===== src/rtl/pline_hazard_ctrl.sv =====
// Stall/flush sequencer for the MicroEV20 4-stage pipeline (mispredict, load-use, dmem busy).
// Optional performance counters are enabled with `define PLINE_PERF_CNT_EN.
module pline_hazard_ctrl #(
    parameter int REG_ADDR_W        = 4,
    parameter int FLUSH_CYCLES      = 4,
    parameter int LOAD_STALL_CYCLES = 1,
    parameter int MEM_TIMEOUT       = 255,
    parameter int CNT_W             = 16
) (
    input  logic                  clk,
    input  logic                  rst,
    input  logic                  incorrect_pred,
    input  logic [REG_ADDR_W-1:0] dec_rs1,
    input  logic [REG_ADDR_W-1:0] dec_rs2,
    input  logic                  dec_rs1_used,
    input  logic                  dec_rs2_used,
    input  logic                  exec_valid,
    input  logic                  exec_is_load,
    input  logic [REG_ADDR_W-1:0] exec_rd,
    input  logic                  mem_busy,
    output logic                  pc_stall,
    output logic                  if_id_stall,
    output logic                  id_ex_bubble,
    output logic                  ex_stall,
    output logic                  exec_ignore,
    output logic                  wrtback_ignore,
    output logic                  mem_timeout,
    output logic                  busy
`ifdef PLINE_PERF_CNT_EN
    ,
    output logic [CNT_W-1:0]      flush_cnt,
    output logic [CNT_W-1:0]      stall_cnt
`endif
);

    localparam int M1   = (FLUSH_CYCLES > LOAD_STALL_CYCLES) ? FLUSH_CYCLES : LOAD_STALL_CYCLES;
    localparam int CMAX = (M1 > MEM_TIMEOUT) ? M1 : MEM_TIMEOUT;
    localparam int CW   = $clog2(CMAX + 1);

    typedef enum logic [1:0] {RUN, FLUSH, LOAD_STALL, MEM_STALL} state_t;

    state_t          state, state_nxt;
    logic [CW-1:0]   cnt, cnt_nxt;
    logic            xi_nxt, wi_nxt, to_nxt;
    logic            flush_take, ld_take;
    logic            load_hz, mem_eff;

    assign load_hz = exec_valid & exec_is_load & (exec_rd != '0) &
                     ((dec_rs1_used & (dec_rs1 == exec_rd)) |
                      (dec_rs2_used & (dec_rs2 == exec_rd)));

    // The cycle right after a timeout ignores mem_busy so the stalls really release.
    assign mem_eff = mem_busy & ~mem_timeout;

    assign busy = (state != RUN);

    always_comb begin
        state_nxt    = state;
        cnt_nxt      = cnt;
        xi_nxt       = exec_ignore;
        wi_nxt       = wrtback_ignore;
        to_nxt       = 1'b0;
        pc_stall     = 1'b0;
        if_id_stall  = 1'b0;
        id_ex_bubble = 1'b0;
        ex_stall     = 1'b0;
        flush_take   = 1'b0;
        ld_take      = 1'b0;
        case (state)
            RUN, LOAD_STALL: begin
                if (incorrect_pred) begin
                    flush_take = 1'b1;
                end else if (mem_eff) begin
                    pc_stall    = 1'b1;
                    if_id_stall = 1'b1;
                    ex_stall    = 1'b1;
                    state_nxt   = MEM_STALL;
                    cnt_nxt     = CW'(MEM_TIMEOUT);
                end else if (state == LOAD_STALL) begin
                    pc_stall     = 1'b1;
                    if_id_stall  = 1'b1;
                    id_ex_bubble = 1'b1;
                    if (cnt <= CW'(1)) begin
                        state_nxt = RUN;
                        cnt_nxt   = '0;
                    end else begin
                        cnt_nxt = cnt - CW'(1);
                    end
                end else if (load_hz) begin
                    ld_take = 1'b1;
                end
            end
            FLUSH: begin
                if (incorrect_pred) begin
                    flush_take = 1'b1;
                end else begin
                    if (cnt == CW'(1)) xi_nxt = 1'b0;
                    if (cnt == '0) begin
                        wi_nxt    = 1'b0;
                        state_nxt = RUN;
                    end else begin
                        cnt_nxt = cnt - CW'(1);
                    end
                end
            end
            MEM_STALL: begin
                // Exec is frozen here, so a mispredict cannot legally arrive; it is ignored.
                if (mem_busy) begin
                    pc_stall    = 1'b1;
                    if_id_stall = 1'b1;
                    ex_stall    = 1'b1;
                    if (cnt == '0) begin
                        to_nxt    = 1'b1;
                        state_nxt = RUN;
                    end else begin
                        cnt_nxt = cnt - CW'(1);
                    end
                end else begin
                    state_nxt = RUN;
                    cnt_nxt   = '0;
                    ld_take   = load_hz;
                end
            end
            default: begin
                state_nxt = RUN;
                cnt_nxt   = '0;
            end
        endcase

        if (flush_take) begin
            state_nxt = FLUSH;
            cnt_nxt   = CW'(FLUSH_CYCLES);
            xi_nxt    = 1'b1;
            wi_nxt    = 1'b1;
        end

        // Load-use stall is asserted in the same cycle the hazard is seen.
        if (ld_take) begin
            pc_stall     = 1'b1;
            if_id_stall  = 1'b1;
            id_ex_bubble = 1'b1;
            if (LOAD_STALL_CYCLES > 1) begin
                state_nxt = LOAD_STALL;
                cnt_nxt   = CW'(LOAD_STALL_CYCLES - 1);
            end
        end
    end

    always_ff @(posedge clk) begin
        if (rst) begin
            state          <= RUN;
            cnt            <= '0;
            exec_ignore    <= 1'b0;
            wrtback_ignore <= 1'b0;
            mem_timeout    <= 1'b0;
        end else begin
            state          <= state_nxt;
            cnt            <= cnt_nxt;
            exec_ignore    <= xi_nxt;
            wrtback_ignore <= wi_nxt;
            mem_timeout    <= to_nxt;
        end
    end

`ifdef PLINE_PERF_CNT_EN
    always_ff @(posedge clk) begin
        if (rst) begin
            flush_cnt <= '0;
            stall_cnt <= '0;
        end else begin
            if (flush_take && (flush_cnt != '1)) flush_cnt <= flush_cnt + CNT_W'(1);
            if (pc_stall && (stall_cnt != '1)) stall_cnt <= stall_cnt + CNT_W'(1);
        end
    end
`endif

endmodule


===== config.mk =====
export PLATFORM = asap7
export DESIGN_NAME = pline_hazard_ctrl
export DESIGN_NICKNAME = d
export VERILOG_FILES = /design/src/rtl/pline_hazard_ctrl.sv
export SDC_FILE = /design/constraint.sdc
export NUM_CORES = 1
export LEC_CHECK = 0
export BUFFER_PORTS_ARGS = -buffer_cell BUFx3_ASAP7_75t_R
export CORE_MARGIN = 1.5
export CORE_UTILIZATION = 35
export CORNER = WC
export CTS_CLUSTER_SIZE = 8
export DETAILED_ROUTE_END_ITERATION = 10
export PLACE_DENSITY = 0.59
export SLEW_MARGIN = 20
export SYNTH_ARGS = -nofsm -noshare
export SYNTH_HDL_FRONTEND = slang
export SYNTH_SLANG_ARGS = --single-unit

===== constraint.sdc =====
# times in ps, capacitances in fF
create_clock -name clk -period 630 [get_ports clk]
set_input_delay 0 -clock clk [delete_from_list [all_inputs] [get_ports clk]]
set_output_delay 0 -clock clk [all_outputs]
set_load 3 [all_outputs]

==> After elaboration in Yosys (flattened, before gate mapping) <==
Cells that the tools add are included.
{ "word_totals": {"regBits": 13, "in_bits": 20, "output_inout_bits": 8} }
{ "classes": {"n_addsub": 1, "order_cmp": 1, "eq_ne": 15, "muxes": 48, "bitwise": 10, "n_reduce_logical": 17} }
{ "op_table": {"columns": ["op", "n"], "rows": [
  ["8-bit two-way mux", 7],
  ["1-bit two-way mux", 28],
  ["8-bit one-hot mux with 3 select lines", 1],
  ["2-bit two-way mux", 7],
  ["3-bit inequality test, second input constant", 4],
  ["3-bit AND reduction", 4],
  ["4-bit == test", 2],
  ["8-bit by 1-bit == test with 1-bit output, second input constant", 1],
  ["8-bit by 1-bit less-or-equal comparator with 1-bit output, second input constant", 1],
  ["8-bit zero test", 1],
  ["4-bit inequality test, second input constant", 2],
  ["4-bit AND reduction", 2],
  ["2-bit nonzero test", 4],
  ["8-bit by 1-bit subtractor with 8-bit output, second input constant", 1],
  ["1-bit bitwise AND", 6],
  ["1-bit one-hot mux with 2 select lines", 3],
  ["2-bit one-hot mux with 3 select lines", 1],
  ["3-bit OR reduction", 2],
  ["2-bit == test, second input constant", 2],
  ["2-bit inequality test, second input constant", 2],
  ["4-bit nonzero test", 1],
  ["2-bit OR reduction", 2],
  ["3-bit two-way mux", 1],
  ["1-bit inverter", 3],
  ["other kinds (4)", 4]
]} }

==> Logic depth before layout (Yosys ltp) <==
Gate-level depths: netlist of run 1.
{ "depth": {"word_depth": 10, "mapped_depth": 8, "mapped_depth_nobuf": 5} }

==> Least setup slack after synthesis of run 1 <==
OpenSTA, ideal clock, no wires.
{ "synth_path": {"path_kind": "register -> register", "startpoint": "reg cnt[4]", "endpoint": "reg cnt[2]", "t_arrival_ps": 401.8, "t_required_ps": 622.1, "slack_ps": 220.3, "stages_incl_launch_ff": 7, "path_buffers": 1, "synth_period_minus_slack_ps": 409.7, "path_cell_list": "DFFHQNx1 AND4x2 AND5x2 OAI21x1 OA211x2 OA211x2 BUFx6f"} }
{ "synth_between": {"elab_chain_len": 7, "elab_cells_between_ends": 11, "classes_between": "order compare (1); mux (9); reduce/logical (1)"} }
{ "synth_lines": {"columns": ["item", "line", "text"], "rows": [
  ["start: declaration", "43", "logic [CW-1:0] cnt, cnt_nxt;"],
  ["start signal: assignment", "158", "cnt <= cnt_nxt;"],
  ["8-bit by 1-bit less-or-equal comparator with 1-bit output", "83", "if (cnt <= CW'(1)) begin"],
  ["8-bit two-way mux", "83", null],
  ["8-bit two-way mux", "79", "end else if (state == LOAD_STALL) begin"],
  ["8-bit two-way mux", "73", "end else if (mem_eff) begin"],
  ["8-bit two-way mux", "71", "if (incorrect_pred) begin"],
  ["8-bit one-hot mux with 3 select lines (*)", "69", "case (state)"],
  ["3-bit two-way mux (*)", "130", "if (flush_take) begin"]
]} }
Every way passes the cells marked *; elsewhere a longest branch is shown, timed or not. The select of a mux whose other input is x is not followed.
A chain may end at the register's enable or synchronous reset.

==> Final worst setup path of run 1 <==
{ "layout_path": {"startpoint": "reg state[0]", "endpoint": "out if_id_stall"} }
{ "layout_between": {"elab_chain_len": 6, "elab_cells_between_ends": 13, "classes_between": "eq/ne (2); mux (9); reduce/logical (2)"} }
{ "layout_lines": {"columns": ["item", "line", "text"], "rows": [
  ["start: declaration", "42", "state_t state, state_nxt;"],
  ["start signal: assignment", "157", "state <= state_nxt;"],
  ["2-bit == test", "69, 79", null],
  ["1-bit two-way mux", "79", null],
  ["1-bit two-way mux", "73", null],
  ["1-bit two-way mux", "71", null],
  ["1-bit one-hot mux with 2 select lines", "69", null],
  ["1-bit two-way mux (*)", "138", "if (ld_take) begin"],
  ["end: declaration", "22", "output logic if_id_stall,"]
]} }
Every way passes the cells marked *; elsewhere a longest branch is shown, timed or not.

==> flow_summary.json, run 1 <==
{
  "m3_usage": 0.08595,
  "syn_nets": 156,
  "finalClockSkew_ps": 4.540,
  "port_buffers": 27,
  "r2r-start": "cnt[1]$_SDFFE_PP0P_",
  "nets": 174,
  "cp.required_ps": 630,
  "r2r-end": "state[0]$_SDFFE_PP0P_",
  "slew-limit-headroom": 0.6108,
  "setup_tns_ps": 0,
  "wirelength_um": 337,
  "drcViolationCount": 0,
  "synthCells": 136,
  "numCtsBuffers": 3,
  "ir_worst_vdd_uv": 630.5,
  "die-width_um": 9.839,
  "endpoint_kind": "output pin",
  "rr_worst_depth": 4,
  "slew_viol_final": 0,
  "max_cap_viol_count": 0,
  "critPathKind": "register to output pin",
  "cp_num_buf_inv": 1,
  "routedWlPerCell_um": 1.677,
  "place_congestion": 0.4944,
  "grt-busiest-layer": "M2",
  "die_area_um2": 96.81,
  "status": "finished clean",
  "finalSetupViolCount": 0,
  "grt-ovfl-total": 0,
  "syn_avg_cell_area_um2": 0.1204,
  "whs_path_depth": 4,
  "cp_max_fo": 8,
  "period_share": 0.7578,
  "clkTransAtPathRegs_ps": 40,
  "post-route-min-period_ps": 477.4,
  "ant_nets": 0,
  "r2r_slack_ps": 215,
  "core_area_um2": 44.09,
  "grt_pass1_vias": 1227,
  "synthTopCellsByArea": "DFFHQNx1 (23%), OA211x2 (11%), BUFx6f (8.0%)",
  "critPathTopFamily": "compound AO/OA/AOI/OAI gates",
  "layout_commonest_cell": "BUFx3",
  "cts_root_buffer": "BUFx2",
  "tightestPinTransition_ps": 124.6,
  "clk_latency_ps": 63,
  "netlist_area_um2": 16.37,
  "place_hpwl_um": 259.7,
  "use_m4": 0.02026,
  "h-tree-depth": 1,
  "vias_per_cell": 6.318,
  "ys_ff_latch": 13,
  "cts.sinks": 13,
  "grt_max_degree": 14,
  "rsz0062_at_grt": "false",
  "hold_ws_ps": 5.564,
  "cp_cell_sequence": "NAND2x2, NOR2x1, AO32x1, OA211x2, AO221x1, BUFx3",
  "cp-start-kind": "register",
  "synth_cell_types": 27,
  "drive_above_1_share": 0.5098,
  "hold_viol_final": 0,
  "power.total_mw": 0.06055,
  "start_util": 0.3714,
  "synth_top_area_share": 0.2315,
  "hold_path.class": "input pin to register",
  "clock_path_buffers": 2,
  "n_antenna_cell": 0,
  "die_h_um": 9.839,
  "holdCritStartpoint": "mem_busy",
  "routed-via-count": 1270,
  "slowest_stage": "DFFHQNx1",
  "total_leakage_power_nw": 207.0,
  "arrival_ps": 477,
  "pin_count": 28,
  "mostFrequentLayoutCells": "BUFx3 (27), INVx1 (19), OA211x2 (15), DFFHQNx1 (13), NAND2x1 (12)",
  "postCtsSetupBuffers": 0,
  "crit_path_max_incr_delay_ps": 130,
  "yosys.area.top_type": "DFFHQNx1",
  "p_per_area_nw_per_um2": 3229,
  "fill_cells": 226,
  "ctsResizeCount": 0,
  "area_growth_pct": 14.52,
  "drt_iter0_drc": 46,
  "worstHoldEndpoint": "mem_timeout$_SDFF_PP0_",
  "ys.warnings.count": 1,
  "track_usage": 0.04474,
  "tritoncts": "done",
  "drtPass1Iterations": 2,
  "grtUsagem2": 0.09290,
  "timing.fmax_ghz": 2.095,
  "cts_hold_buffers": 3,
  "grt_first_pass_wirelength_um": 569,
  "yosysSeqAreaShare": 0.2315,
  "core.rowCount": 24
}
cell usage after synthesis (all sizes together):
master / count
XNOR2: 8
BUF: 17
AND4: 5
DFFHQN: 13
OR4: 2
AND2: 5
NAND2: 14
OR2: 4
AND5: 2
OA222: 1
AND3: 7
NOR2: 1
AOI22: 1
AO21: 6
OA211: 15
AO32: 2
OA21: 5
AO222: 1
INV: 19
OAI22: 2
OAI21: 3
AO221: 3
final cells by class:
| cell class | instances | area [µm²] | area share |
|---|---|---|---|
| Sequential cell | 13 | 3.791 | 0.2022 |
| Timing Repair Buffer | 30 | 2.581 | 0.1376 |
| Tap cell | 48 | 1.400 | 0.07465 |
| Multi-Input combinational cell | 87 | 9.856 | 0.5257 |
| Clock buffer | 4 | 0.2916 | 0.01555 |
| Inverter | 19 | 0.8311 | 0.04432 |
kinds of logic (layout without fill, tap and decap cells):
kind of cell,after synthesis,after routing,share of synthesized area
simple gates,40,40,0.2422
compound gates,39,39,0.2814
buf+inv,36,53,0.1665
flops,13,13,0.2315
xor+xnor,8,8,0.07836
power by group:
part           internal (mW)  switching (mW)  total, mW
clock network        0.00501         0.00670     0.0117
logic                 0.0141          0.0108     0.0251
registers             0.0211         0.00254     0.0237
worst max-delay path by stage:
stage / startpoint / endpoint / slack [ps] / cells after the start
final: state[0]$_SDFFE_PP0P_ / if_id_stall / 153 / 6
after global placement: cnt[4]$_SDFFE_PP0P_ / cnt[5]$_SDFFE_PP0P_ / 227 / 5
after floorplan: cnt[4]$_SDFFE_PP0P_ / cnt[2]$_SDFFE_PP0P_ / 220 / 6
after detailed placement: cnt[1]$_SDFFE_PP0P_ / state[0]$_SDFFE_PP0P_ / 224 / 4
after global routing: state[0]$_SDFFE_PP0P_ / pc_stall / 131 / 6
after CTS: state[0]$_SDFFE_PP0P_ / if_id_stall / 150 / 6
through the flow:
stage | area (µm²) | std cells | util | setup slack, ps
6_report | 18.75 | 201 | 0.4253 | 152.6
3_3_place_gp | 18.24 | 194 | 0.4137 | 227.3
4_1_cts | 18.75 | 201 | 0.4253 | 150.2
3_5_place_dp | 18.24 | 194 | 0.4137 | 223.9
2_1_floorplan | 16.37 | 136 | - | 220.3
5_1_grt | 18.75 | 201 | 0.4253 | 130.7
routing by layer:
layer	part of all wire	vias to the layer above	routed length, µm
M7	0	-	0
M6	0	0	0
M5	0.071	0	24
M4	0.086	29	29
M3	0.48	73	163
M2	0.35	663	118
M1	-	505	-
state kept, by name, indices dropped and copies added (netlist names):
register        cells
exec_ignore         1
state               2
cnt                 8
mem_timeout         1
wrtback_ignore      1
worst min-delay path: stages:
cell	delay [ps]
BUFx3	28
INVx1	27
OR4x1	29
INVx1	10
Note: power is estimated with default switching activity, not from simulation.
==> run 2, diff against run 1 <==
- ABC_AREA: not set -> 1
- clock period: 630 -> 490 ps (I/O delays scaled with it)
==> run 2 against run 1 <==
Effect of this change: global-route usage decreased by 0.099 points; core utilization increased by 4.5 points; clock skew increased by 0.83 ps; final area increased by 11%; routed wire length decreased by 3.6%; largest power group unchanged.
==> flow_summary.json, run 2 <==
{
  "status": "finished clean",
  "ys_ff_latch": 13,
  "ys.warnings.count": 1,
  "synth_most_common_cell": "NAND2x1",
  "slew_viol_final": 0,
  "grt_pass1_vias": 1254,
  "p_per_area_nw_per_um2": 3868,
  "max_cap_viol_count": 0,
  "h-tree-depth": 1,
  "post-route-min-period_ps": 439.4,
  "use_m4": 0.01737,
  "port_buffers": 27,
  "grt-ovfl-total": 0,
  "numCtsBuffers": 3,
  "yosysSeqAreaShare": 0.2299,
  "tightestPinTransition_ps": 125.8,
  "place_hpwl_um": 275.8,
  "hold_path.class": "input pin to register",
  "routedWlPerCell_um": 1.444,
  "largest_reg_flops": 8,
  "timing.fmax_ghz": 2.276,
  "clk_latency_ps": 62,
  "hold_viol_final": 0,
  "ir_worst_vdd_uv": 801.3,
  "setup_tns_ps": 0,
  "start_util": 0.3740,
  "core_area_um2": 44.09,
  "pin_count": 28,
  "postCtsSetupBuffers": 0,
  "cp-start-kind": "register",
  "place_area_um2": 19.87,
  "arrival_ps": 439,
  "grt-busiest-layer": "M3",
  "synth_cell_types": 23,
  "vias_per_cell": 5.422,
  "grt_first_pass_wirelength_um": 556,
  "synthCells": 142,
  "core.rowCount": 24,
  "endpoint_kind": "output pin",
  "rsz0062_at_grt": "false",
  "tritoncts": "done",
  "cp_max_fo": 6,
  "synth_top_area_share": 0.2299,
  "synthTopCellsByCount": "NAND2x1 (21), INVx1 (20), DFFHQNx1 (13), OAI21x1 (13), AOI21x1 (12)",
  "die-width_um": 9.863,
  "clkTransAtPathRegs_ps": 39,
  "finalClockSkew_ps": 5.368,
  "cp.required_ps": 490,
  "syn_avg_cell_area_um2": 0.1161,
  "n_antenna_cell": 0,
  "ant_nets": 0,
  "yosys.area.top_type": "DFFHQNx1",
  "clock_path_buffers": 2,
  "place_congestion": 0.5411,
  "drt_iter0_drc": 8,
  "reg.largest.list": "cnt x8, state x2",
  "wirelength_um": 325,
  "top_register": "cnt",
  "syn_nets": 162,
  "critPathKind": "register to output pin",
  "track_usage": 0.04375,
  "area_growth_pct": 25.82,
  "total_leakage_power_nw": 223.8,
  "netlist_area_um2": 16.49,
  "finalSetupViolCount": 0,
  "grtUsagem2": 0.08783,
  "m3_usage": 0.08836,
  "drive_above_1_share": 0.3785,
  "die_h_um": 9.863,
  "drtPass1Iterations": 2,
  "mostFrequentLayoutCells": "BUFx3 (27), NAND2x1 (21), INVx1 (20), OAI21x1 (13), DFFHQNx1 (13)",
  "period_share": 0.8967,
  "final_area_um2": 20.75,
  "die_area_um2": 97.28,
  "cts_root_buffer": "BUFx2",
  "grt_max_degree": 10,
  "layout_commonest_cell": "BUFx3",
  "drcViolationCount": 0,
  "synth_ff_type": "DFFHQNx1",
  "slew-limit-headroom": 0.6068,
  "synth-async-reset-ratio": 0,
  "synthTopCellsByArea": "DFFHQNx1 (23%), NAND2x1 (11%), XNOR2x2 (9.7%)",
  "nets": 198,
  "cts.sinks": 13,
  "routed-via-count": 1220
}
run 2: cell count changes in the layout (fill, tap and decap cells not counted), moves of 3 or more:
cell,before,now
OAI21x1,3,13
NOR2x1,1,10
AOI21x1,0,12
AND4x1,4,1
AO21x1,6,10
BUFx2,7,12
OA211x2,15,0
OR2x2,4,0
NAND3x1,0,3
AND3x1,7,4
OA21x2,5,2
NAND2x1,12,21
run 2: worst paths after layout:
check | from | to | slack, ps | cells after the start
worst max-delay path | state[1]$_SDFFE_PP0P_ | if_id_stall | 51 | 7
worst min register to register | wrtback_ignore$_SDFFE_PP0P_ | wrtback_ignore$_SDFFE_PP0P_ | 96 | 3
worst min-delay path | rst | cnt[2]$_SDFFE_PP0P_ | 17 | 6
worst max register to register | state[1]$_SDFFE_PP0P_ | state[1]$_SDFFE_PP0P_ | 94 | 6
run 2: repair_timing:
item | CTS | global route
resized for setup | 0 | 0
endpoints found under the hold margin | 5 | 0
hold buffers | 8 | 0
run 2: power by group:
group          switching (mW)  internal, mW  leakage, nW  total [mW]
registers             0.00225        0.0267         35.6      0.0290
clock network         0.00811       0.00644         3.77      0.0145
logic                  0.0200        0.0165          184      0.0367
total                  0.0304        0.0497          224      0.0802
run 2: kinds of logic (layout without fill, tap and decap cells):
logic type	Yosys count	in the layout	synth area share
flip-flops	13	13	0.2299
XOR/XNOR	12	12	0.1167
AO/OA/AOI/OAI	38	38	0.2511
AND/OR/NAND/NOR	54	54	0.3227
buffers and inverters	25	60	0.07958
run 2: layout make-up:
type	count	area, µm²
sequential	13	3.791
tap	48	1.400
clock buffer	4	0.2916
fill	224	23.34
inverter	21	0.9331
multi-input combinational	104	11.39
timing repair buffer	35	2.945
run 2: critical path: stages (launching register included):
cell      delay [ps]
DFFHQNx1         121
INVx1             56
NOR2x1            33
INVx1             32
AND3x1            48
NAND3x1           25
OAI21x1           26
BUFx3             36
run 2: stage by stage:
stage | instances | util | power, mW | worst slack (ps) | hold WS (ps)
detailed placement | 213 | 0.4507 | 0.06588 | 93.87 | 22.44
global placement | 213 | 0.4507 | 0.06550 | 102.7 | 21.91
CTS | 225 | 0.4706 | 0.08078 | 45.72 | 16.72
global route | 225 | 0.4706 | 0.08354 | 25.31 | 18.48
floorplan | 142 | - | 0.05903 | 115.1 | -8.678
finish | 225 | 0.4706 | 0.08025 | 50.62 | 17.27
run 2: layer usage:
| metal | part of all wire | wire [µm] |
|---|---|---|
| M2 | 0.38 | 124 |
| M6 | 0 | 0 |
| M7 | 0 | 0 |
| M5 | 0.058 | 19 |
| M3 | 0.49 | 159 |
| M4 | 0.068 | 22 |
==> run 3, diff against run 2 <==
- CTS_BUF_LIST: not set -> BUFx8_ASAP7_75t_R
- HOLD_SLACK_MARGIN: not set -> 8.0
- RECOVER_POWER: not set -> 50
==> run 3 against run 2 <==
Effect of this change: final cell count stayed put; global-route usage hardly changed; sequential share of layout area is 0.089 points lower; critical path depth is 1 lower; critical path type is now register to register; worst hold slack better by 7.1 ps.
==> flow_summary.json, run 3 (same netlist as run 2, synthesis figures left out) <==
{
  "status": "finished clean",
  "die_area_um2": 97.28,
  "slew-limit-headroom": 0.4489,
  "m3_usage": 0.09025,
  "die_h_um": 9.863,
  "cp_max_fo": 9,
  "h-tree-depth": 1,
  "clock_path_buffers": 2,
  "start_util": 0.3740,
  "grt_max_degree": 10,
  "multi_input_area_um2": 11.27,
  "use_m4": 0.01778,
  "layout_commonest_cell": "BUFx3",
  "cts_root_buffer": "BUFx8",
  "period_share": 0.8838,
  "top_register": "cnt",
  "place_area_um2": 19.87,
  "endpoint_kind": "register",
  "mostFrequentLayoutCells": "BUFx3 (23), NAND2x1 (22), INVx1 (21), OAI21x1 (13), DFFHQNx1 (13)",
  "finalSetupViolCount": 0,
  "routedWlPerCell_um": 1.453,
  "numCtsBuffers": 3,
  "critPathKind": "register to register",
  "fill_cells": 226,
  "n_antenna_cell": 0,
  "hold_path.class": "input pin to register",
  "drive_above_1_share": 0.3616,
  "cp.required_ps": 547,
  "clkTransAtPathRegs_ps": 19,
  "reg.largest.list": "cnt x8, state x2",
  "pin_count": 28,
  "grtUsagem2": 0.08819,
  "ant_nets": 0,
  "tritoncts": "done",
  "area_growth_pct": 26.44,
  "rsz0062_at_grt": "false",
  "regArea_um2": 3.791,
  "nets": 198,
  "dpl_worst_slack_ps": 93.87,
  "place_hpwl_um": 275.8,
  "post-route-min-period_ps": 433.0,
  "slew_viol_final": 0,
  "final_area_um2": 20.85,
  "p_per_area_nw_per_um2": 4341,
  "final_cells": 225,
  "track_usage": 0.04396,
  "max_cap_viol_count": 0,
  "port_buffers": 27,
  "dp_cells": 213,
  "ir_worst_vdd_uv": 1236,
  "vias_per_cell": 5.400,
  "grt-ovfl-total": 0,
  "grt_first_pass_wirelength_um": 560,
  "cp-start-kind": "register",
  "grt_pass1_vias": 1273,
  "core_area_um2": 44.09,
  "arrival_ps": 490,
  "tightestPinTransition_ps": 176.4,
  "die-width_um": 9.863,
  "drt_iter0_drc": 13,
  "wirelength_um": 327,
  "drtPass1Iterations": 2,
  "drcViolationCount": 0,
  "timing.fmax_ghz": 2.309,
  "core.rowCount": 24,
  "clk_latency_ps": 61,
  "cts.sinks": 13,
  "total_leakage_power_nw": 225.5,
  "routed-via-count": 1215,
  "setup_tns_ps": 0,
  "place_congestion": 0.5411,
  "finalClockSkew_ps": 1.900,
  "hold_viol_final": 0,
  "layout_setup_ws_ps": 56.95,
  "ctsResizeCount": 0,
  "largest_reg_flops": 8,
  "grt-busiest-layer": "M3"
}
run 3: final cells by class:
class / count / share of cell area
clock buffers: 3 / 0.02517
clock inverters: 1 / 0.002098
inverters: 21 / 0.04476
multi-input cells: 104 / 0.5406
flip-flops and latches: 13 / 0.1818
well taps: 48 / 0.06713
repair buffers: 35 / 0.1385
run 3: what timing repair did:
action | in CTS | in global routing
setup buffers | 0 | 0
endpoints found under the setup margin | 0 | 0
endpoints found under the hold margin | 5 | 0
hold buffers | 8 | 0
run 3: stage by stage:
stage	total power, mW	hold WS [ps]	utilization
global route	0.09396	30.01	0.4729
CTS	0.09174	24.43	0.4769
global placement	0.06550	21.91	0.4507
floorplan	0.05903	-8.678	-
finish	0.09050	24.32	0.4729
detailed placement	0.06588	22.44	0.4507
run 3: final timing paths:
| kind | cells after the start | start | slack (ps) | endpoint |
|---|---|---|---|---|
| min reg2reg | 3 | wrtback_ignore$_SDFFE_PP0P_ | 97 | wrtback_ignore$_SDFFE_PP0P_ |
| min | 6 | rst | 24 | cnt[2]$_SDFFE_PP0P_ |
| max | 6 | state[1]$_SDFFE_PP0P_ | 57 | state[1]$_SDFFE_PP0P_ |
| max reg2reg | 6 | state[1]$_SDFFE_PP0P_ | 57 | state[1]$_SDFFE_PP0P_ |
run 3: routing by layer:
metal / vias to the layer above / wire length, µm
M1: 521 / -
M6: 0 / 0
M5: 0 / 18
M3: 50 / 158
M4: 21 / 21
M7: - / 0
M2: 623 / 128
run 3: worst max-delay path, stage by stage (launching register included):
cell and delay, ps:
DFFHQNx1 114, OAI21x1 66, OAI21x1 65, NOR2x1 103
NAND2x2 27, OAI21x1 30, NOR2x2 21
run 3: power by group:
group / switching, mW / total (mW) / internal (mW)
Clock: 0.00859 / 0.0251 / 0.0165
Combinational: 0.0198 / 0.0361 / 0.0161
Sequential: 0.00226 / 0.0293 / 0.0270
Total: 0.0306 / 0.0905 / 0.0596
